This design was run with modified .lib files in place of the original ASAP7 PDK's. Gate delays, capacitances and power were changed (see the excerpt below), so these are not the results of the original ASAP7. The PDK's .lef, .gds and wire RC files are unchanged.

**config.mk**
```make
export PLATFORM = asap7
export DESIGN_NAME = bcd_to_binary_serial_flat
export DESIGN_NICKNAME = d
export VERILOG_FILES = /design/src/rtl/bcd_to_binary_serial_pkg.sv /design/src/rtl/bcd_to_binary_serial_if.sv /design/src/rtl/bcd_to_binary_serial_digit_adj.sv /design/src/rtl/bcd_to_binary_serial.sv /design/src/flat_wrapper.sv
export SDC_FILE = /design/constraint.sdc
export NUM_CORES = 1
export LEC_CHECK = 0
export BUFFER_PORTS_ARGS = -buffer_cell BUFx3_ASAP7_75t_R
export CAP_MARGIN = 20
export CORE_MARGIN = 1.5
export CORE_UTILIZATION = 50
export CORNER = WC
export DETAILED_ROUTE_END_ITERATION = 10
export PLACE_DENSITY = 0.71
export SETUP_SLACK_MARGIN = 40.0
export SYNTH_ARGS = -nofsm -noshare
export SYNTH_HDL_FRONTEND = slang
export SYNTH_SLANG_ARGS = --single-unit
export WC_NLDM_LIB_FILES = /design/modified/asap7sc7p5t_AO_RVT_SS_nldm_211120.lib /design/modified/asap7sc7p5t_INVBUF_RVT_SS_nldm_220122.lib /design/modified/asap7sc7p5t_OA_RVT_SS_nldm_211120.lib /design/modified/asap7sc7p5t_SIMPLE_RVT_SS_nldm_211120.lib /design/modified/asap7sc7p5t_SEQ_RVT_SS_nldm_220123.lib
```
**constraint.sdc**
```tcl
# times in ps, capacitances in fF
create_clock -name clk -period 580 [get_ports clk]
set_clock_uncertainty 5 [all_clocks]
set_input_delay 116 -clock clk [delete_from_list [all_inputs] [get_ports clk]]
set_output_delay 116 -clock clk [all_outputs]
set_load 2 [all_outputs]
```
**src/rtl/bcd_to_binary_serial_pkg.sv**
```systemverilog
// Shared types and helpers for the serial BCD-to-binary converter.
// Digits are 4-bit BCD; the converter FSM has two states.
package bcd_pkg;

  typedef logic [3:0] bcd_digit_t;

  typedef enum logic {
    IDLE  = 1'b0,
    SHIFT = 1'b1
  } conv_state_t;

  function automatic logic is_bcd_digit(input bcd_digit_t d);
    return (d <= 4'd9);
  endfunction

endpackage

```
**src/rtl/bcd_to_binary_serial_if.sv**
```systemverilog
// Request/result bundle between a BCD source and the serial converter.
// Handshake: a request is taken on a rising edge where start=1 and ready=1; done is a
// one-cycle pulse qualifying binary/err/ovf, which then hold until the next accepted start.
interface bcd_to_binary_serial_if #(
    parameter int NUM_DIGITS = 3,
    parameter int BIN_WIDTH  = 10
);
    logic                           start;
    logic [NUM_DIGITS-1:0][3:0]     bcd_in;
    logic                           ready;
    logic                           done;
    logic [BIN_WIDTH-1:0]           binary;
    logic                           err;
    logic                           ovf;

    modport master (
        output start, bcd_in,
        input  ready, done, binary, err, ovf
    );

    modport slave (
        input  start, bcd_in,
        output ready, done, binary, err, ovf
    );
endinterface

```
**src/rtl/bcd_to_binary_serial_digit_adj.sv**
```systemverilog
// One-digit correction step of reverse double-dabble: after a right shift,
// a digit that picked up the 8s bit from its upper neighbour is brought back to BCD.
module bcd_digit_adj
    import bcd_pkg::*;
(
    input  bcd_digit_t d_in,
    output bcd_digit_t d_out
);
    assign d_out = (d_in >= 4'd8) ? d_in - 4'd3 : d_in;
endmodule

```
**src/rtl/bcd_to_binary_serial.sv**
```systemverilog
// Serial BCD-to-binary converter using reverse double-dabble: BIN_WIDTH right shifts of
// {digits,binary}, each followed by a per-digit "subtract 3 if >= 8" correction.
module bcd_to_binary_serial
    import bcd_pkg::*;
#(
    parameter int NUM_DIGITS = 3,
    parameter int BIN_WIDTH  = 10
) (
    input  logic                  clk,
    input  logic                  rst,
    bcd_to_binary_serial_if.slave bus,
    output conv_state_t           dbgState
);
    localparam int CW = $clog2(BIN_WIDTH + 1);

    conv_state_t                state;
    logic [CW-1:0]              count;
    logic [NUM_DIGITS-1:0][3:0] digitReg;
    logic [NUM_DIGITS-1:0][3:0] shDigits;
    logic [NUM_DIGITS-1:0][3:0] adjDigits;
    logic [BIN_WIDTH-1:0]       binReg;
    logic [BIN_WIDTH-1:0]       shBin;
    logic                       errReg;
    logic                       ovfReg;
    logic                       doneReg;
    logic                       allValid;

    // Digit 0's LSB falls into the binary MSB; each digit's LSB lands in the 8s bit below it.
    assign {shDigits, shBin} = {digitReg, binReg} >> 1;

    for (genvar i = 0; i < NUM_DIGITS; i++) begin : gAdj
        bcd_digit_adj uAdj (
            .d_in  (shDigits[i]),
            .d_out (adjDigits[i])
        );
    end

    always_comb begin
        allValid = 1'b1;
        for (int i = 0; i < NUM_DIGITS; i++) begin
            if (!is_bcd_digit(bus.bcd_in[i])) allValid = 1'b0;
        end
    end

    always_ff @(posedge clk or posedge rst) begin
        if (rst) begin
            state    <= IDLE;
            count    <= '0;
            digitReg <= '0;
            binReg   <= '0;
            errReg   <= 1'b0;
            ovfReg   <= 1'b0;
            doneReg  <= 1'b0;
        end else begin
            doneReg <= 1'b0;
            case (state)
                IDLE: begin
                    if (bus.start) begin
                        binReg <= '0;
                        ovfReg <= 1'b0;
                        if (allValid) begin
                            digitReg <= bus.bcd_in;
                            count    <= CW'(BIN_WIDTH);
                            errReg   <= 1'b0;
                            state    <= SHIFT;
                        end else begin
                            // Bad digit: report immediately without running the shifter.
                            errReg  <= 1'b1;
                            doneReg <= 1'b1;
                        end
                    end
                end
                SHIFT: begin
                    digitReg <= adjDigits;
                    binReg   <= shBin;
                    count    <= count - 1'b1;
                    if (count == CW'(1)) begin
                        // Anything left in the digits is the part that did not fit.
                        ovfReg  <= (adjDigits != '0);
                        doneReg <= 1'b1;
                        state   <= IDLE;
                    end
                end
                default: state <= IDLE;
            endcase
        end
    end

    assign bus.ready  = (state == IDLE);
    assign bus.done   = doneReg;
    assign bus.binary = binReg;
    assign bus.err    = errReg;
    assign bus.ovf    = ovfReg;
    assign dbgState   = state;

endmodule

```
**src/flat_wrapper.sv**
```systemverilog
// flat-port wrapper written by rule: the top's interface ports become plain ports
module bcd_to_binary_serial_flat import bcd_pkg::*;
#(
    parameter int NUM_DIGITS = 3,
    parameter int BIN_WIDTH  = 10
)
  (clk, rst, dbgState, bus_start, bus_bcd_in, bus_ready, bus_done, bus_binary, bus_err, bus_ovf);
  bcd_to_binary_serial_if #(.NUM_DIGITS(NUM_DIGITS), .BIN_WIDTH(BIN_WIDTH)) bus_i ();
  input  logic clk;
  input  logic rst;
  output conv_state_t dbgState;
  input wire logic [$bits(bus_i.start)-1:0] bus_start;
  input wire logic [$bits(bus_i.bcd_in)-1:0] bus_bcd_in;
  output wire logic [$bits(bus_i.ready)-1:0] bus_ready;
  output wire logic [$bits(bus_i.done)-1:0] bus_done;
  output wire logic [$bits(bus_i.binary)-1:0] bus_binary;
  output wire logic [$bits(bus_i.err)-1:0] bus_err;
  output wire logic [$bits(bus_i.ovf)-1:0] bus_ovf;
  assign bus_i.start = bus_start;
  assign bus_i.bcd_in = bus_bcd_in;
  assign bus_ready = bus_i.ready;
  assign bus_done = bus_i.done;
  assign bus_binary = bus_i.binary;
  assign bus_err = bus_i.err;
  assign bus_ovf = bus_i.ovf;
  bcd_to_binary_serial #(.NUM_DIGITS(NUM_DIGITS), .BIN_WIDTH(BIN_WIDTH)) u_core (.clk(clk), .rst(rst), .bus(bus_i), .dbgState(dbgState));
endmodule
```
**asap7_excerpts/config.mk**
```make
# Excerpt of asap7/config.mk
# A value set with ?= is a default, which the design's own settings replace.
export DONT_USE_CELLS          = *x1p*_ASAP7* *xp*_ASAP7*
export DONT_USE_CELLS          += SDF* ICG*
export IO_PLACER_H             ?= M4
export IO_PLACER_V             ?= M5
export MIN_ROUTING_LAYER       ?= M2
export MIN_CLK_ROUTING_LAYER   ?= M4
export MAX_ROUTING_LAYER       ?= M7
```
**asap7_excerpts/tech.lef**
```lef
# Excerpt of asap7/lef/asap7_tech_1x_201209.lef
LAYER M2
  TYPE ROUTING ;
  DIRECTION HORIZONTAL ;
  WIDTH 0.018 ;
  PITCH 0.045 0.036 ;
END M2
LAYER M3
  TYPE ROUTING ;
  DIRECTION VERTICAL ;
  PITCH 0.036 ;
  WIDTH 0.018 ;
END M3
LAYER M4
  TYPE ROUTING ;
  DIRECTION HORIZONTAL ;
  PITCH 0.048 ;
  WIDTH 0.024 ;
END M4
LAYER M5
  TYPE ROUTING ;
  DIRECTION VERTICAL ;
  PITCH 0.048 ;
  WIDTH 0.024 ;
END M5
LAYER M6
  TYPE ROUTING ;
  DIRECTION HORIZONTAL ;
  PITCH 0.064 ;
  WIDTH 0.032 ;
END M6
LAYER M7
  TYPE ROUTING ;
  DIRECTION VERTICAL ;
  PITCH 0.064 ;
  WIDTH 0.032 ;
  TYPE ROUTING ;
  DIRECTION VERTICAL ;
END M7
# Excerpt of asap7/lef/asap7sc7p5t_28_R_1x_220121a.lef
SITE asap7sc7p5t
  CLASS CORE ;
  SIZE 0.054 BY 0.270 ;
END asap7sc7p5t
```
**asap7_excerpts/setRC.tcl**
```tcl
# Excerpt of asap7/setRC.tcl
# Resistance in kohm and capacitance in fF, per um of wire. Final timing uses extracted values instead.
set_layer_rc -layer M2 -resistance 4.62311E-02 -capacitance 1.84542E-01
set_layer_rc -layer M3 -resistance 3.63251E-02 -capacitance 1.53955E-01
set_layer_rc -layer M4 -resistance 2.03083E-02 -capacitance 1.89434E-01
set_layer_rc -layer M5 -resistance 1.93005E-02 -capacitance 1.71593E-01
set_layer_rc -layer M6 -resistance 1.18619E-02 -capacitance 1.76146E-01
set_layer_rc -layer M7 -resistance 1.25311E-02 -capacitance 1.47030E-01
set_wire_rc -signal -resistance 3.23151E-02 -capacitance 1.73323E-01
set_wire_rc -clock -resistance 5.13971E-02 -capacitance 1.44549E-01
```
**asap7_excerpts/modified/cells.lib**
```liberty
/* Modified .lib (not the original ASAP7 values) */
/* Excerpt of the modified library that the flow read. Cells: for some kinds of gate, the type with
   the most total area after synthesis (run 1). Some cells of the worst setup path after layout (run
   1) are included. Delay tables are given for some arcs of that path, cut to the rows and columns
   near its slews and loads. Further tables are examples, with their first few index points only.
   All files have the units and conditions of the first. Other cells, attributes and tables are
   omitted. */
/* /design/modified/asap7sc7p5t_AO_RVT_SS_nldm_211120.lib (modified) */
library (asap7sc7p5t_AO_RVT_SS_nldm_211120) {
  delay_model : table_lookup;
  capacitive_load_unit (1,ff);
  leakage_power_unit : "1pW";
  time_unit : "1ps";
  voltage_unit : "1V";
  nom_voltage : 0.63;
  lu_table_template (delay_template_7x7_x1) {
    variable_1 : input_net_transition;
    variable_2 : total_output_net_capacitance;
  }
  cell (AO222x2_ASAP7_75t_R) {
    area : 0.17496;
    leakage_power () {
      value : 1449.99;
    }
    pin (Y) {
      direction : output;
      function : "(A1 * A2) + (B1 * B2) + (C1 * C2)";
      max_capacitance : 92.16;
      timing () {
        related_pin : "A1";
        timing_sense : positive_unate;
        timing_type : combinational;
        cell_rise (delay_template_7x7_x1) {
          index_1 ("5, 10, 20");
          index_2 ("1.44, 2.88, 5.76");
          values ( \
            "25.3086, 29.6662, 36.964", \
            "26.3373, 30.6928, 37.985", \
            "28.5027, 32.8524, 40.1415" \
          );
        }
      }
    }
    pin (A1) {
      direction : input;
      capacitance : 0.510932;
    }
    pin (A2) {
      direction : input;
      capacitance : 0.480802;
    }
    pin (B1) {
      direction : input;
      capacitance : 0.507829;
    }
    pin (B2) {
      direction : input;
      capacitance : 0.464844;
    }
    pin (C1) {
      direction : input;
      capacitance : 0.552921;
    }
    pin (C2) {
      direction : input;
      capacitance : 0.509119;
    }
  }
}
/* /design/modified/asap7sc7p5t_INVBUF_RVT_SS_nldm_220122.lib (modified) */
library (asap7sc7p5t_INVBUF_RVT_SS_nldm_211120) {
  lu_table_template (delay_template_7x7_x1) {
    variable_1 : input_net_transition;
    variable_2 : total_output_net_capacitance;
  }
  power_lut_template (power_template_7x7_x1) {
    variable_1 : input_transition_time;
    variable_2 : total_output_net_capacitance;
  }
  cell (BUFx2_ASAP7_75t_R) {
    area : 0.0729;
    leakage_power () {
      value : 1263.55;
    }
    pin (Y) {
      direction : output;
      function : "A";
      max_capacitance : 92.16;
    }
    pin (A) {
      direction : input;
      capacitance : 0.48624;
    }
  }
  cell (BUFx3_ASAP7_75t_R) {
    area : 0.08748;
    pin (Y) {
      direction : output;
      function : "A";
      max_capacitance : 92.16;
      timing () {
        related_pin : "A";
        timing_sense : positive_unate;
        timing_type : combinational;
        cell_fall (delay_template_7x7_x1) {
          index_1 ("40, 80, 160");
          index_2 ("1.44, 2.88, 5.76, 11.52, 23.04");
          values ( \
            "35.5576, 38.7872, 44.2356, 53.8323, 71.8993", \
            "45.7285, 49.2678, 54.9547, 64.7658, 82.9384", \
            "59.0678, 62.902, 69.1347, 79.2055, 97.655" \
          );
        }
      }
    }
    pin (A) {
      direction : input;
      capacitance : 0.564199;
    }
  }
  cell (INVx1_ASAP7_75t_R) {
    area : 0.04374;
    leakage_power () {
      value : 594.013;
    }
    pin (Y) {
      direction : output;
      function : "!A";
      max_capacitance : 46.08;
      timing () {
        related_pin : "A";
        timing_sense : negative_unate;
        timing_type : combinational;
        cell_rise (delay_template_7x7_x1) {
          index_1 ("5, 10, 20");
          index_2 ("0.72, 1.44, 2.88");
          values ( \
            "7.94882, 11.6986, 19.103", \
            "9.3644, 13.1401, 20.5529", \
            "12.168, 16.023, 23.4525" \
          );
        }
      }
      internal_power () {
        related_pin : "A";
        rise_power (power_template_7x7_x1) {
          index_1 ("5, 10, 20");
          index_2 ("0.72, 1.44, 2.88");
          values ( \
            "0.106425, 0.108068, 0.109236", \
            "0.103383, 0.105725, 0.107101", \
            "0.0998968, 0.101516, 0.103241" \
          );
        }
      }
    }
    pin (A) {
      direction : input;
      capacitance : 0.694519;
    }
  }
}
/* /design/modified/asap7sc7p5t_OA_RVT_SS_nldm_211120.lib (modified) */
library (asap7sc7p5t_OA_RVT_SS_nldm_211120) {
  lu_table_template (delay_template_7x7_x1) {
    variable_1 : input_net_transition;
    variable_2 : total_output_net_capacitance;
  }
  power_lut_template (power_template_7x7_x1) {
    variable_1 : input_transition_time;
    variable_2 : total_output_net_capacitance;
  }
  cell (OAI21x1_ASAP7_75t_R) {
    area : 0.11664;
    leakage_power () {
      value : 1221.89;
    }
    pin (Y) {
      direction : output;
      function : "(!A1 * !A2) + (!B)";
      max_capacitance : 46.08;
      timing () {
        related_pin : "A1";
        timing_sense : negative_unate;
        timing_type : combinational;
        cell_rise (delay_template_7x7_x1) {
          index_1 ("5, 10");
          index_2 ("0.72, 1.44");
          values ( \
            "8.46278, 11.0814", \
            "9.25282, 11.8591" \
          );
        }
      }
      internal_power () {
        related_pin : "B";
        when : "(!A1 * A2)";
        rise_power (power_template_7x7_x1) {
          index_1 ("5, 10");
          index_2 ("0.72, 1.44, 2.88");
          values ( \
            "0.278535, 0.28202, 0.285078", \
            "0.273584, 0.277062, 0.281992" \
          );
        }
      }
    }
    pin (A1) {
      direction : input;
      capacitance : 1.26474;
    }
    pin (A2) {
      direction : input;
      capacitance : 1.07547;
    }
    pin (B) {
      direction : input;
      capacitance : 1.4361;
    }
  }
}
/* /design/modified/asap7sc7p5t_SIMPLE_RVT_SS_nldm_211120.lib (modified) */
library (asap7sc7p5t_SIMPLE_RVT_SS_nldm_211120) {
  lu_table_template (delay_template_7x7_x1) {
    variable_1 : input_net_transition;
    variable_2 : total_output_net_capacitance;
  }
  cell (AND4x1_ASAP7_75t_R) {
    area : 0.10206;
    leakage_power () {
      value : 1148.22;
    }
    pin (Y) {
      direction : output;
      function : "(A * B * C * D)";
      max_capacitance : 46.08;
      timing () {
        related_pin : "A";
        timing_sense : positive_unate;
        timing_type : combinational;
        cell_rise (delay_template_7x7_x1) {
          index_1 ("5, 10, 20");
          index_2 ("0.72, 1.44, 2.88");
          values ( \
            "21.5505, 25.1335, 31.2137", \
            "22.1217, 25.6919, 31.7267", \
            "23.4125, 26.9858, 33.029" \
          );
        }
      }
    }
    pin (A) {
      direction : input;
      capacitance : 0.652612;
    }
    pin (B) {
      direction : input;
      capacitance : 0.60291;
    }
    pin (C) {
      direction : input;
      capacitance : 0.598625;
    }
    pin (D) {
      direction : input;
      capacitance : 0.621248;
    }
  }
  cell (NOR2x1_ASAP7_75t_R) {
    area : 0.08748;
    leakage_power () {
      value : 554.537;
    }
    pin (Y) {
      direction : output;
      function : "(!A * !B)";
      max_capacitance : 46.08;
      timing () {
        related_pin : "A";
        timing_sense : negative_unate;
        timing_type : combinational;
        cell_rise (delay_template_7x7_x1) {
          index_1 ("5, 10");
          index_2 ("0.72, 1.44, 2.88");
          values ( \
            "8.08793, 10.785, 16.1202", \
            "9.03454, 11.7516, 17.1088" \
          );
        }
      }
    }
    pin (A) {
      direction : input;
      capacitance : 0.82738;
    }
    pin (B) {
      direction : input;
      capacitance : 0.840976;
    }
  }
  cell (OR3x1_ASAP7_75t_R) {
    area : 0.08748;
    leakage_power () {
      value : 552.8;
    }
    pin (Y) {
      direction : output;
      function : "(A) + (B) + (C)";
      max_capacitance : 46.08;
      timing () {
        related_pin : "A";
        timing_sense : positive_unate;
        timing_type : combinational;
        cell_rise (delay_template_7x7_x1) {
          index_1 ("5, 10");
          index_2 ("0.72, 1.44, 2.88");
          values ( \
            "14.6306, 18.3371, 25.4394", \
            "15.957, 19.6816, 26.8174" \
          );
        }
      }
    }
    pin (A) {
      direction : input;
      capacitance : 0.576638;
    }
    pin (B) {
      direction : input;
      capacitance : 0.536448;
    }
    pin (C) {
      direction : input;
      capacitance : 0.536995;
    }
  }
  cell (TIEHIx1_ASAP7_75t_R) {
    area : 0.04374;
    leakage_power () {
      value : 0.451408;
    }
    pin (H) {
      direction : output;
      function : "1";
    }
  }
  cell (XNOR2x2_ASAP7_75t_R) {
    area : 0.16038;
    leakage_power () {
      value : 1574.38;
    }
    pin (Y) {
      direction : output;
      function : "(A * B) + (!A * !B)";
      max_capacitance : 92.16;
      timing () {
        related_pin : "A";
        timing_sense : positive_unate;
        timing_type : combinational;
        when : "B";
        cell_rise (delay_template_7x7_x1) {
          index_1 ("5, 10");
          index_2 ("1.44, 2.88");
          values ( \
            "18.691, 22.1405", \
            "19.4667, 22.9174" \
          );
        }
      }
    }
    pin (A) {
      direction : input;
      capacitance : 0.839038;
    }
    pin (B) {
      direction : input;
      capacitance : 0.798676;
    }
  }
}
/* /design/modified/asap7sc7p5t_SEQ_RVT_SS_nldm_220123.lib (modified) */
library (asap7sc7p5t_SEQ_RVT_SS_nldm_220123) {
  lu_table_template (delay_template_7x7) {
    variable_1 : input_net_transition;
    variable_2 : total_output_net_capacitance;
  }
  power_lut_template (passive_power_template_7x1) {
    variable_1 : input_transition_time;
  }
  cell (DFFASRHQNx1_ASAP7_75t_R) {
    area : 0.37908;
    leakage_power () {
      value : 2522.77;
    }
    pin (QN) {
      direction : output;
      function : "IQN";
      max_capacitance : 46.08;
      timing () {
        related_pin : "CLK";
        timing_sense : non_unate;
        timing_type : rising_edge;
        cell_fall (delay_template_7x7) {
          index_1 ("40, 80");
          index_2 ("2.88, 5.76, 11.52");
          values ( \
            "111.693, 131.403, 162.811", \
            "122.304, 142.034, 173.447" \
          );
        }
      }
    }
    pin (CLK) {
      direction : input;
      capacitance : 0.433982;
      internal_power () {
        when : "(!D * !RESETN * !SETN * !QN)";
        rise_power (passive_power_template_7x1) {
          index_1 ("5, 10, 20");
          values ( \
            "0.197409, 0.195947, 0.193632" \
          );
        }
      }
    }
    pin (D) {
      direction : input;
      capacitance : 0.527811;
    }
    pin (RESETN) {
      direction : input;
      capacitance : 0.704025;
    }
    pin (SETN) {
      direction : input;
      capacitance : 1.02641;
    }
    ff (IQN,IQNN) {
      clear : "!SETN";
      clocked_on : "CLK";
      next_state : "!D";
      preset : "!RESETN";
    }
  }
}
```
Results with the modified .lib:
Use of the excerpt's cells after synthesis (run 1):

Instances and area
* DFFASRHQNx1: number 30, area of all instances 11.372 µm²
* OAI21x1: number 15, area of all instances 1.750 µm²
* INVx1: number 33, area of all instances 1.443 µm²
* OR3x1: number 15, area of all instances 1.312 µm²
* AO222x2: number 6, area of all instances 1.050 µm²
* XNOR2x2: number 4, area of all instances 0.642 µm²
* NOR2x1: number 4, area of all instances 0.350 µm²
* AND4x1: number 3, area of all instances 0.306 µm²
* BUFx2: number 4, area of all instances 0.292 µm²
* BUFx3: number 1, area of all instances 0.087 µm²
* TIEHIx1: number 1, area of all instances 0.044 µm²
* other types (18): number 35, area of all instances 4.345 µm²
* total: number 151, area of all instances 22.993 µm²

Slew, load and delay along the final worst setup path (run 1):

With extracted wires. A load is pins plus wire; the timer also models wire resistance, so a delay can differ from the table's value at that load.

* path type: register to output
* launch clock arrival: 70.0 ps

Arc by arc
* DFFASRHQNx1: arc CLK -> QN, edges rise -> fall, input wire delay 0.0 ps, input slew 42.3 ps, load capacitance 3.27 fF, cell delay 114.8 ps, arrival at the output 184.8 ps
* BUFx3: arc A -> Y, edges fall -> fall, input wire delay 0.2 ps, input slew 62.0 ps, load capacitance 16.68 fF, cell delay 66.0 ps, arrival at the output 251.0 ps
* BUFx3: arc A -> Y, edges fall -> fall, input wire delay 1.8 ps, input slew 65.4 ps, load capacitance 2.21 fF, cell delay 43.8 ps, arrival at the output 296.6 ps

* arrival time: 296.9 ps
* data required time: 459.0 ps
* slack: 162.1 ps

Results with the modified .lib:
==> results of run 1 <==
-- cells by family (layout without fill, tap and decap cells) --
family / Yosys count / count (layout) / share of synthesized area [%]
buffers and inverters: 42 / 73 / 10.7
AOI/OAI and AO/OA: 40 / 40 / 21.8
and+or+nand+nor: 32 / 32 / 13.6
DFF: 30 / 30 / 49.5
xor gates and xnor gates: 6 / 6 / 4.19
other: 1 / 30 / 0.190
-- report_power, final --
group	internal (W)	leakage (nW)	switching [W]	total [W]
Combinational	0.0000577	124	0.0000538	0.000112
Sequential	0.0000715	42.2	0.0000267	0.0000982
Clock	0.00000717	5.65	0.0000161	0.0000233
Total	0.000136	172	0.0000966	0.000233
-- cells in the mapped netlist, types with 2 or more instances --
| master | count |
|---|---|
| OR3x1 | 15 |
| BUFx6f | 2 |
| AND5x1 | 2 |
| AOI21x1 | 4 |
| OR2x4 | 2 |
| AO221x2 | 2 |
| DFFASRHQNx1 | 30 |
| NOR2x1 | 4 |
| BUFx2 | 4 |
| AOI22x1 | 2 |
| INVx1 | 33 |
| OA21x2 | 6 |
| AO222x2 | 6 |
| OAI21x1 | 15 |
| AO21x1 | 3 |
| XOR2x2 | 2 |
| AND4x2 | 2 |
| XNOR2x2 | 4 |
| AND4x1 | 3 |
-- stage by stage --
stage          std cells  worst slack (ps)
6_report             259               162
5_1_grt              259               149
4_1_cts              259               160
3_5_place_dp         251               246
3_3_place_gp         251               247
2_1_floorplan        180               261
-- area by class of cell --
type | instances | area share, %
flip-flops and latches | 30 | 40.5
multi-input cells | 78 | 32.5
repair buffers | 31 | 9.67
inverters | 34 | 5.46
well taps | 48 | 4.99
tie cells | 30 | 4.68
clock buffers | 7 | 1.98
clock inverters | 1 | 0.208
-- layer usage --
layer | vias up | track usage (%)
M2 | 872 | 12.5
M1 | 596 | -
M7 | - | 0
M6 | 0 | 0
M3 | 113 | 10.9
M4 | 22 | 2.37
M5 | 0 | 2.15
-- cells in the final DEF, fill, tap and decap left out --
cell type    Yosys  layout
AND3x1           1       1
OA21x2           6       6
AOI22x1          2       2
AOI21x1          4       4
TIEHIx1          1      30
NOR2x2           1       1
AND4x2           2       2
NOR2x1           4       4
AO221x2          2       2
AO21x1           3       3
AND2x2           1       1
INVx4            1       1
DFFASRHQNx1     30      30
AND5x1           2       2
AND4x1           3       3
OAI21x1         15      15
OA22x2           1       1
BUFx3            1      31
XOR2x2           2       2
AO32x1           1       1
OR3x1           15      15
AO222x2          6       6
INVx2            0       1
BUFx2            4       6
XNOR2x2          4       4
INVx1           33      33
BUFx4f           0       1
OR2x4            2       2
AND2x4           1       1
-- registers in the layout, summed over array words and instances, names as in the netlist --
name and cells:
u_core.bus.binary 10, u_core.digitReg 12, u_core.bus.ovf 1, u_core.count 4, u_core.bus.done 1, u_core.dbgState 1, u_core.bus.err 1
-- worst reg2reg max path: cells and delay by family (launching register included) --
kind / cells / stage delay [ps]
flip-flops: 1 / 109
AND/OR/NAND/NOR: 3 / 97
buffers and inverters: 1 / 70
AO/OA/AOI/OAI: 1 / 17
-- worst max-delay path by stage --
| stage | from | endpoint | cells past startpoint | slack (ps) |
|---|---|---|---|---|
| floorplan | u_core.dbgState$_DFF_PP0_ | dbgState | 3 | 261 |
| global placement | u_core.dbgState$_DFF_PP0_ | bus_ready | 2 | 247 |
| detailed placement | u_core.dbgState$_DFF_PP0_ | bus_ready | 2 | 246 |
| CTS | u_core.dbgState$_DFF_PP0_ | bus_ready | 2 | 160 |
| global route | u_core.dbgState$_DFF_PP0_ | bus_ready | 2 | 149 |
| finish | u_core.dbgState$_DFF_PP0_ | bus_ready | 2 | 162 |
==> impl_metrics.json, run 1 <==
{
  "clk_latency_ps": 71,
  "drv_cap": 0,
  "ys.flop_type": "DFFASRHQNx1",
  "hold_ws_ps": 55.5,
  "crit_family": "flip-flops",
  "worst_pin_slew_ps": 134,
  "drive_gt1_share_pct": 32.2,
  "cp_slowest_cell": "DFFASRHQNx1",
  "endpoint_kind": "output pin",
  "ant_nets": 0,
  "worstSetupStartpointType": "register",
  "synth.area.top_cells": "DFFASRHQNx1, OAI21x1, INVx1",
  "rr_endpoint": "u_core.count[1]$_DFFE_PP0P_",
  "crit_path_max_incr_delay_ps": 115,
  "clk_root_buffer_cell": "BUFx2",
  "yosysSeqAreaShare_pct": 49.5,
  "overflow": 0,
  "finalHoldViolCount": 0,
  "crit_arrival_ps": 297,
  "finalInstanceArea_um2": 28.1,
  "path_clk_slew_ps": 45,
  "top_layer": "M5",
  "synthCells": 151,
  "rr_startpoint": "u_core.dbgState$_DFF_PP0_",
  "drtIter0Drc": 23,
  "min_period_ps": 418,
  "peakVddDrop_uv": 1760,
  "wl_m3_um": 211,
  "drt-vias-per-instance": 6.19,
  "cts_max_level": 2,
  "placed_cell_area_um2": 27.4,
  "critPathMaxFanout": 15,
  "relSlewSlack_pct": 58.1,
  "multiInputGateArea_um2": 9.11,
  "gp_congestion": 0.508,
  "nNetsFinal": 225,
  "synth_warnings": 1,
  "via_count": 1603,
  "fillers": 237,
  "n_antenna_cell": 0,
  "status": "completed",
  "path_class": "register to output pin",
  "hpwl_um": 325,
  "cts_resized": 0,
  "cp_common_cell": "BUFx3",
  "hold_end": "u_core.digitReg[4]$_DFFE_PP0P_",
  "cts_made_buffers": 5,
  "clock-sinks": 30,
  "clockBufferDepth": 2,
  "ff2ff_setup_slack_ps": 257,
  "regArea_um2": 11.4,
  "firstDrtPassIters": 4,
  "power.density_nw_per_um2": 8310,
  "ctsHoldBuffers": 0,
  "syn_area_per_cell_um2": 0.152,
  "core-area_um2": 43.7,
  "p_leak_nw": 172,
  "synth_area_um2": 23.0,
  "rsz0062_at_grt": "no",
  "initial_utilization_pct": 52.6,
  "synth_seq_cells": 30,
  "crit_required_ps": 459,
  "synth_top_area_cell": "DFFASRHQNx1",
  "max_freq_mhz": 2390,
  "wl_m2_um": 164,
  "drc": 0,
  "setup_tns_ps": 0,
  "finalWirelength_um": 437,
  "hold_class": "primary input to register",
  "synth_top_area_share_pct": 49.5,
  "portBuffers": 29,
  "syn2layout_area_growth_pct": 22.0,
  "total_power_w": 0.000233,
  "avgRoutedWirePerCell_um": 1.69,
  "io_pins": 30,
  "setup_viol": 0,
  "path_buf_inv": 2,
  "die-area_um2": 95.7,
  "cts_setup_buffers": 0,
  "min_period_over_period_pct": 72.1,
  "gr-usage-all-layers_pct": 5.73,
  "hp-start": "bus_bcd_in[4]",
  "grt_pass1_vias": 1496,
  "hold_path_depth": 2,
  "final_util_pct": 64.1,
  "ys_async_sr_fraction_pct": 100,
  "die_h_um": 9.78,
  "std_cell_rows": 24,
  "synthDistinctLibCells": 29,
  "grt_max_degree": 31,
  "m4_length_um": 42,
  "cts_tree": "done",
  "reg2reg_depth": 5,
  "slew_violations": 0,
  "grt_pass1_wl_um": 707,
  "die_x_um": 9.78,
  "crit_chain": "BUFx3 > BUFx3"
}
Power figures use the tool's default switching activity.
==> run 2, diff against run 1 <==
--- a/config.mk
+++ b/config.mk
@@ -5,6 +5,7 @@
 export SDC_FILE = /design/constraint.sdc
 export NUM_CORES = 1
 export LEC_CHECK = 0
+export ABC_AREA = 1
 export BUFFER_PORTS_ARGS = -buffer_cell BUFx3_ASAP7_75t_R
 export CAP_MARGIN = 20
 export CORE_MARGIN = 1.5
==> constraint.sdc (replaced) <==
# times in ps, capacitances in fF
create_clock -name clk -period 396 [get_ports clk]
set_clock_uncertainty 5 [all_clocks]
set_input_delay 79.2 -clock clk [delete_from_list [all_inputs] [get_ports clk]]
set_output_delay 79.2 -clock clk [all_outputs]
set_load 2 [all_outputs]
Results with the modified .lib:
==> run 2 against run 1 <==
  * Design area grew 11%
  * Largest cell class is now multi-input combinational cells
  * Critical path depth grew 1
  * Critical endpoint unchanged
  * Count of clock-buffer cells in the layout shrank 2
  * Synthesized cell count grew 18%
  * Combinational power grew 27%
  * Synthesized area grew 12%
  * Global-route usage grew 0.054 points
  * Final cell count grew 13%
  * Non-clock buffer count grew 3
  * Largest power group unchanged
  * Sequential power grew 10%
  * Core utilization shrank 2.0 points
  * Hold slack lost 43 ps
==> impl_metrics.json, run 2 <==
{
  "reg2reg_depth": 7,
  "hold_class": "primary input to register",
  "overflow": 0,
  "wl_m2_um": 180,
  "p_leak_nw": 195,
  "nNetsFinal": 254,
  "grt_max_degree": 31,
  "portBuffers": 29,
  "synth.area.top_cells": "DFFASRHQNx1, OAI21x1, AO22x2",
  "max_freq_mhz": 2910,
  "ant_nets": 0,
  "top_layer": "M5",
  "cp_slowest_cell": "DFFASRHQNx1",
  "cts_max_level": 2,
  "status": "completed",
  "m4_length_um": 29,
  "finalWirelength_um": 439,
  "hpwl_um": 327,
  "grt_pass1_wl_um": 750,
  "setup_viol": 0,
  "synth_seq_cells": 30,
  "relSlewSlack_pct": 48.1,
  "avgRoutedWirePerCell_um": 1.50,
  "multiInputGateArea_um2": 11.6,
  "synth_top_area_share_pct": 44.3,
  "setup_tns_ps": 0,
  "gp_congestion": 0.516,
  "synth_area_um2": 25.7,
  "ys.flop_type": "DFFASRHQNx1",
  "crit_arrival_ps": 260,
  "firstDrtPassIters": 2,
  "worst_pin_slew_ps": 166,
  "core-area_um2": 50.0,
  "drt-vias-per-instance": 5.90,
  "crit_path_max_incr_delay_ps": 96,
  "clock-sinks": 30,
  "wl_m3_um": 211,
  "drtIter0Drc": 24,
  "largest_reg_flops": 12,
  "crit_cells": 3,
  "initial_utilization_pct": 51.3,
  "grt_pass1_vias": 1612,
  "clk_latency_ps": 71,
  "std_cell_rows": 26,
  "io_pins": 30,
  "ys_async_sr_fraction_pct": 100,
  "final_common_cell": "OAI21x1",
  "crit_required_ps": 312,
  "worstSetupStartpointType": "register",
  "crit_chain": "BUFx6f > BUFx12f > BUFx3",
  "cts_made_buffers": 5,
  "endpoint_kind": "output pin",
  "drive_gt1_share_pct": 29.2,
  "gr-usage-all-layers_pct": 5.78,
  "path_clk_slew_ps": 46,
  "drv_cap": 0,
  "path_class": "register to output pin",
  "final_cell_mix": "OAI21x1, INVx1, BUFx3, DFFASRHQNx1, TIEHIx1",
  "power.density_nw_per_um2": 9140,
  "peakVddDrop_uv": 1930,
  "syn_area_per_cell_um2": 0.144,
  "regArea_um2": 11.4,
  "min_period_over_period_pct": 86.9,
  "die_x_um": 10.2,
  "slew_violations": 0,
  "synth_warnings": 1,
  "hold_path_depth": 3,
  "rsz0062_at_grt": "no",
  "drc": 0,
  "path_buf_inv": 3,
  "fillers": 283,
  "n_antenna_cell": 0,
  "clockBufferDepth": 2,
  "synthDistinctLibCells": 23,
  "synthCells": 178,
  "yosysSeqAreaShare_pct": 44.3,
  "hold_ws_ps": 12.0,
  "die-area_um2": 103,
  "finalHoldViolCount": 0,
  "min_period_ps": 344,
  "die_h_um": 10.2,
  "critPathMaxFanout": 3,
  "synth_common_cells": "OAI21x1, INVx1, DFFASRHQNx1",
  "cts_tree": "done",
  "synth_top_area_cell": "DFFASRHQNx1",
  "via_count": 1723,
  "syn2layout_area_growth_pct": 21.1,
  "crit_family": "flip-flops",
  "synth.most_common_cell": "OAI21x1",
  "clk_root_buffer_cell": "BUFx2",
  "largest-register": "u_core.digitReg"
}
-- run 2: layer usage --
layer | vias up | global-route usage (%)
M7 | - | 0
M3 | 72 | 11.0
M5 | 0 | 1.79
M4 | 20 | 2.24
M2 | 955 | 13.3
M6 | 0 | 0
M1 | 676 | -
-- run 2: kinds of logic after synthesis --
logic type,synth area share (%)
AO/OA/AOI/OAI,30.8
XOR/XNOR,0.624
other,0.170
flip-flops,44.3
buffers and inverters,10.6
AND/OR/NAND/NOR,13.6
-- run 2: cell type report --
type | instances | area share, %
Sequential cell | 30 | 36.6
Clock buffer | 5 | 1.17
Multi-Input combinational cell | 106 | 37.2
Inverter | 32 | 4.83
Timing Repair Buffer | 34 | 10.5
Tap cell | 52 | 4.88
Tie cell | 30 | 4.22
Clock inverter | 3 | 0.609
-- run 2: path summary, 6_finish.rpt --
path                                            start                               to  slack [ps]
setup / recovery            u_core.dbgState$_DFF_PP0_                        bus_ready          52
hold / removal                          bus_bcd_in[3]   u_core.digitReg[3]$_DFFE_PP0P_          12
setup reg to reg            u_core.dbgState$_DFF_PP0_  u_core.digitReg[11]$_DFFE_PP0P_          76
hold reg to reg            u_core.bus.err$_DFFE_PP0P_       u_core.bus.err$_DFFE_PP0P_          71
max in group asynchronous                         rst  u_core.digitReg[10]$_DFFE_PP0P_         324
min in group asynchronous                         rst        u_core.bus.done$_DFF_PP0_          26
-- run 2: what timing repair did --
item                       CTS  global route
gates cloned                 1             0
pin swaps                    0             0
setup endpoints to repair    2             2
setup buffers                1             1
hold buffers                 0             0
gates resized for setup      2             2
-- run 2: power by group --
group | internal, W | leakage [nW] | switching (W)
sequential | 0.0000842 | 41.1 | 0.0000242
clock | 0.00000853 | 5.24 | 0.0000254
combinational | 0.0000548 | 148 | 0.0000869
-- run 2: worst reg2reg max path, stage delays in order, from the launching register on --
cell         delay (ps)
DFFASRHQNx1          90
BUFx6f               36
BUFx12f              25
BUFx3                41
AND2x2               24
AND4x1               44
NAND2x1              22
OAI21x1               8
-- run 2: per-stage QoR --
stage | instance area [um2] | std cells | util (%) | power, W | worst slack (ps)
2_1_floorplan | 27.0 | 207 | - | 0.000234 | 119
3_3_place_gp | 30.1 | 281 | 60.1 | 0.000248 | 89.8
3_5_place_dp | 30.1 | 281 | 60.1 | 0.000248 | 87.9
4_1_cts | 30.9 | 291 | 61.8 | 0.000284 | 40.9
5_1_grt | 31.1 | 292 | 62.2 | 0.000298 | 38.8
6_report | 31.1 | 292 | 62.2 | 0.000284 | 52.0
==> run 3, diff against run 2 <==
==> constraint.sdc (replaced) <==
# times in ps, capacitances in fF
create_clock -name clk -period 396 [get_ports clk]
set_clock_uncertainty 5 [all_clocks]
set_input_delay 39.6 -clock clk [delete_from_list [all_inputs] [get_ports clk]]
set_output_delay 39.6 -clock clk [all_outputs]
set_load 2 [all_outputs]
Results with the modified .lib:
==> run 3 against run 2 <==
  * Clock power up 39%
  * Core utilization up 2.2 points
  * Global-route usage hardly changed
  * Combinational power barely moved
  * Design area is 3.5% higher
  * Die area did not move
  * Register-to-register slack better by 15 ps
  * Count of clock-buffer cells in the layout is 2 higher
  * Hold slack worse by 8.9 ps
  * Largest cell class unchanged
  * Highest routed layer unchanged
==> impl_metrics.json, run 3 (synthesis results as in run 2) <==
{
  "setup_viol": 0,
  "endpoint_kind": "output pin",
  "finalWirelength_um": 451,
  "largest_reg_flops": 12,
  "gr-max-usage-layer": "M2",
  "cts_tree": "done",
  "nNetsFinal": 268,
  "syn2layout_area_growth_pct": 25.3,
  "n_antenna_cell": 0,
  "drc": 0,
  "worstSetupStartpointType": "register",
  "critPathMaxFanout": 24,
  "clk_root_buffer_cell": "BUFx2",
  "m3_usage_pct": 11.3,
  "cts_max_level": 2,
  "crit_required_ps": 351,
  "die-area_um2": 103,
  "die_h_um": 10.2,
  "final_cell_mix": "OAI21x1, INVx1, BUFx3",
  "hold_class": "primary input to asynchronous set/reset pin",
  "gr-usage-all-layers_pct": 5.78,
  "avgRoutedWirePerCell_um": 1.47,
  "finalHoldViolCount": 0,
  "power.density_nw_per_um2": 9160,
  "use_m4_pct": 1.80,
  "finalInstanceArea_um2": 32.2,
  "firstDrtPassIters": 2,
  "path_clk_slew_ps": 47,
  "drt-vias-per-instance": 5.88,
  "overflow": 0,
  "placed_cell_area_um2": 29.9,
  "max_freq_mhz": 2980,
  "fillers": 287,
  "slew_violations": 0,
  "hpwl_um": 329,
  "clockBufferDepth": 2,
  "grt_pass1_wl_um": 758,
  "rsz0062_at_grt": "no",
  "relSlewSlack_pct": 47.6,
  "drtIter0Drc": 49,
  "worst_pin_slew_ps": 168,
  "initial_utilization_pct": 51.3,
  "groute.layer.m2.usage_pct": 13.0,
  "gp_congestion": 0.520,
  "io_pins": 30,
  "die_x_um": 10.2,
  "via_count": 1800,
  "p_leak_nw": 204,
  "largest-register": "u_core.digitReg",
  "core-area_um2": 50.0,
  "min_period_ps": 336,
  "std_cell_rows": 26,
  "clock-sinks": 30,
  "grt_max_degree": 31,
  "portBuffers": 29,
  "status": "completed",
  "final_common_cell": "OAI21x1",
  "crit_arrival_ps": 291,
  "path_class": "register to output pin",
  "clk_latency_ps": 73,
  "grt_pass1_vias": 1689,
  "setup_tns_ps": 0,
  "drv_cap": 0,
  "peakVddDrop_uv": 2040,
  "cts_made_buffers": 5,
  "min_period_over_period_pct": 84.8,
  "hold_ws_ps": 3.14,
  "drive_gt1_share_pct": 33.1,
  "ant_nets": 0
}
run 3: cell types whose count changed in the layout (fill, tap and decap cells not counted), sizes merged:
cell  previous run  this run
BUF             39        55
INV             35        33
run 3: final timing paths:
kind / start / to / slack (ps) / cells past startpoint
setup / recovery: u_core.dbgState$_DFF_PP0_ / bus_ready / 60 / 2
hold / removal: rst / u_core.bus.ovf$_DFFE_PP0P_ / 3 / 3
setup reg to reg: u_core.dbgState$_DFF_PP0_ / u_core.digitReg[11]$_DFFE_PP0P_ / 91 / 5
hold reg to reg: u_core.bus.err$_DFFE_PP0P_ / u_core.bus.err$_DFFE_PP0P_ / 72 / 1
max in group asynchronous: rst / u_core.digitReg[6]$_DFFE_PP0P_ / 341 / 3
min in group clk: bus_bcd_in[11] / u_core.digitReg[11]$_DFFE_PP0P_ / 4 / 4
run 3: per-layer routing:
| metal | wire length [um] | vias up | share of wire (%) |
|---|---|---|---|
| M1 | - | 704 | - |
| M2 | 187 | 990 | 41 |
| M3 | 215 | 84 | 48 |
| M4 | 27 | 22 | 6.0 |
| M5 | 20 | 0 | 4.4 |
| M6 | 0 | 0 | 0 |
| M7 | 0 | - | 0 |
run 3: what timing repair did:
action                                  CTS  global route
endpoints found under the setup margin    1             0
hold endpoints to repair                 16             0
hold buffers                             16             0
gates resized for setup                   1             0
setup buffers                             1             0
run 3: critical path, stage by stage (launching register included):
cell and delay, ps:
DFFASRHQNx1 97, BUFx4 76, BUFx3 45
run 3: where the power goes:
| group | switching [W] | internal [W] | total (W) |
|---|---|---|---|
| Sequential | 0.0000248 | 0.0000843 | 0.000109 |
| Clock | 0.0000252 | 0.0000219 | 0.0000472 |
| Combinational | 0.0000854 | 0.0000532 | 0.000139 |
| Total | 0.000135 | 0.000159 | 0.000295 |
run 3: final cells by class:
type / instances / area (um2) / area share (%)
multi-input cells: 106 / 11.6 / 35.9
clock inverters: 1 / 0.0583 / 0.181
clock buffers: 7 / 0.919 / 2.85
tie cells: 30 / 1.31 / 4.08
inverters: 32 / 1.47 / 4.57
repair buffers: 48 / 3.98 / 12.4
flip-flops and latches: 30 / 11.4 / 35.3
well taps: 52 / 1.52 / 4.71
run 3: per-stage QoR:
stage	util, %	setup WS, ps	power [W]	std cells
floorplan	-	124	0.000234	207
global placement	59.8	67.8	0.000247	281
detailed placement	59.8	64.2	0.000248	281
CTS	64.3	56.1	0.000297	306
global route	64.3	47.2	0.000308	306
finish	64.3	60.1	0.000295	306
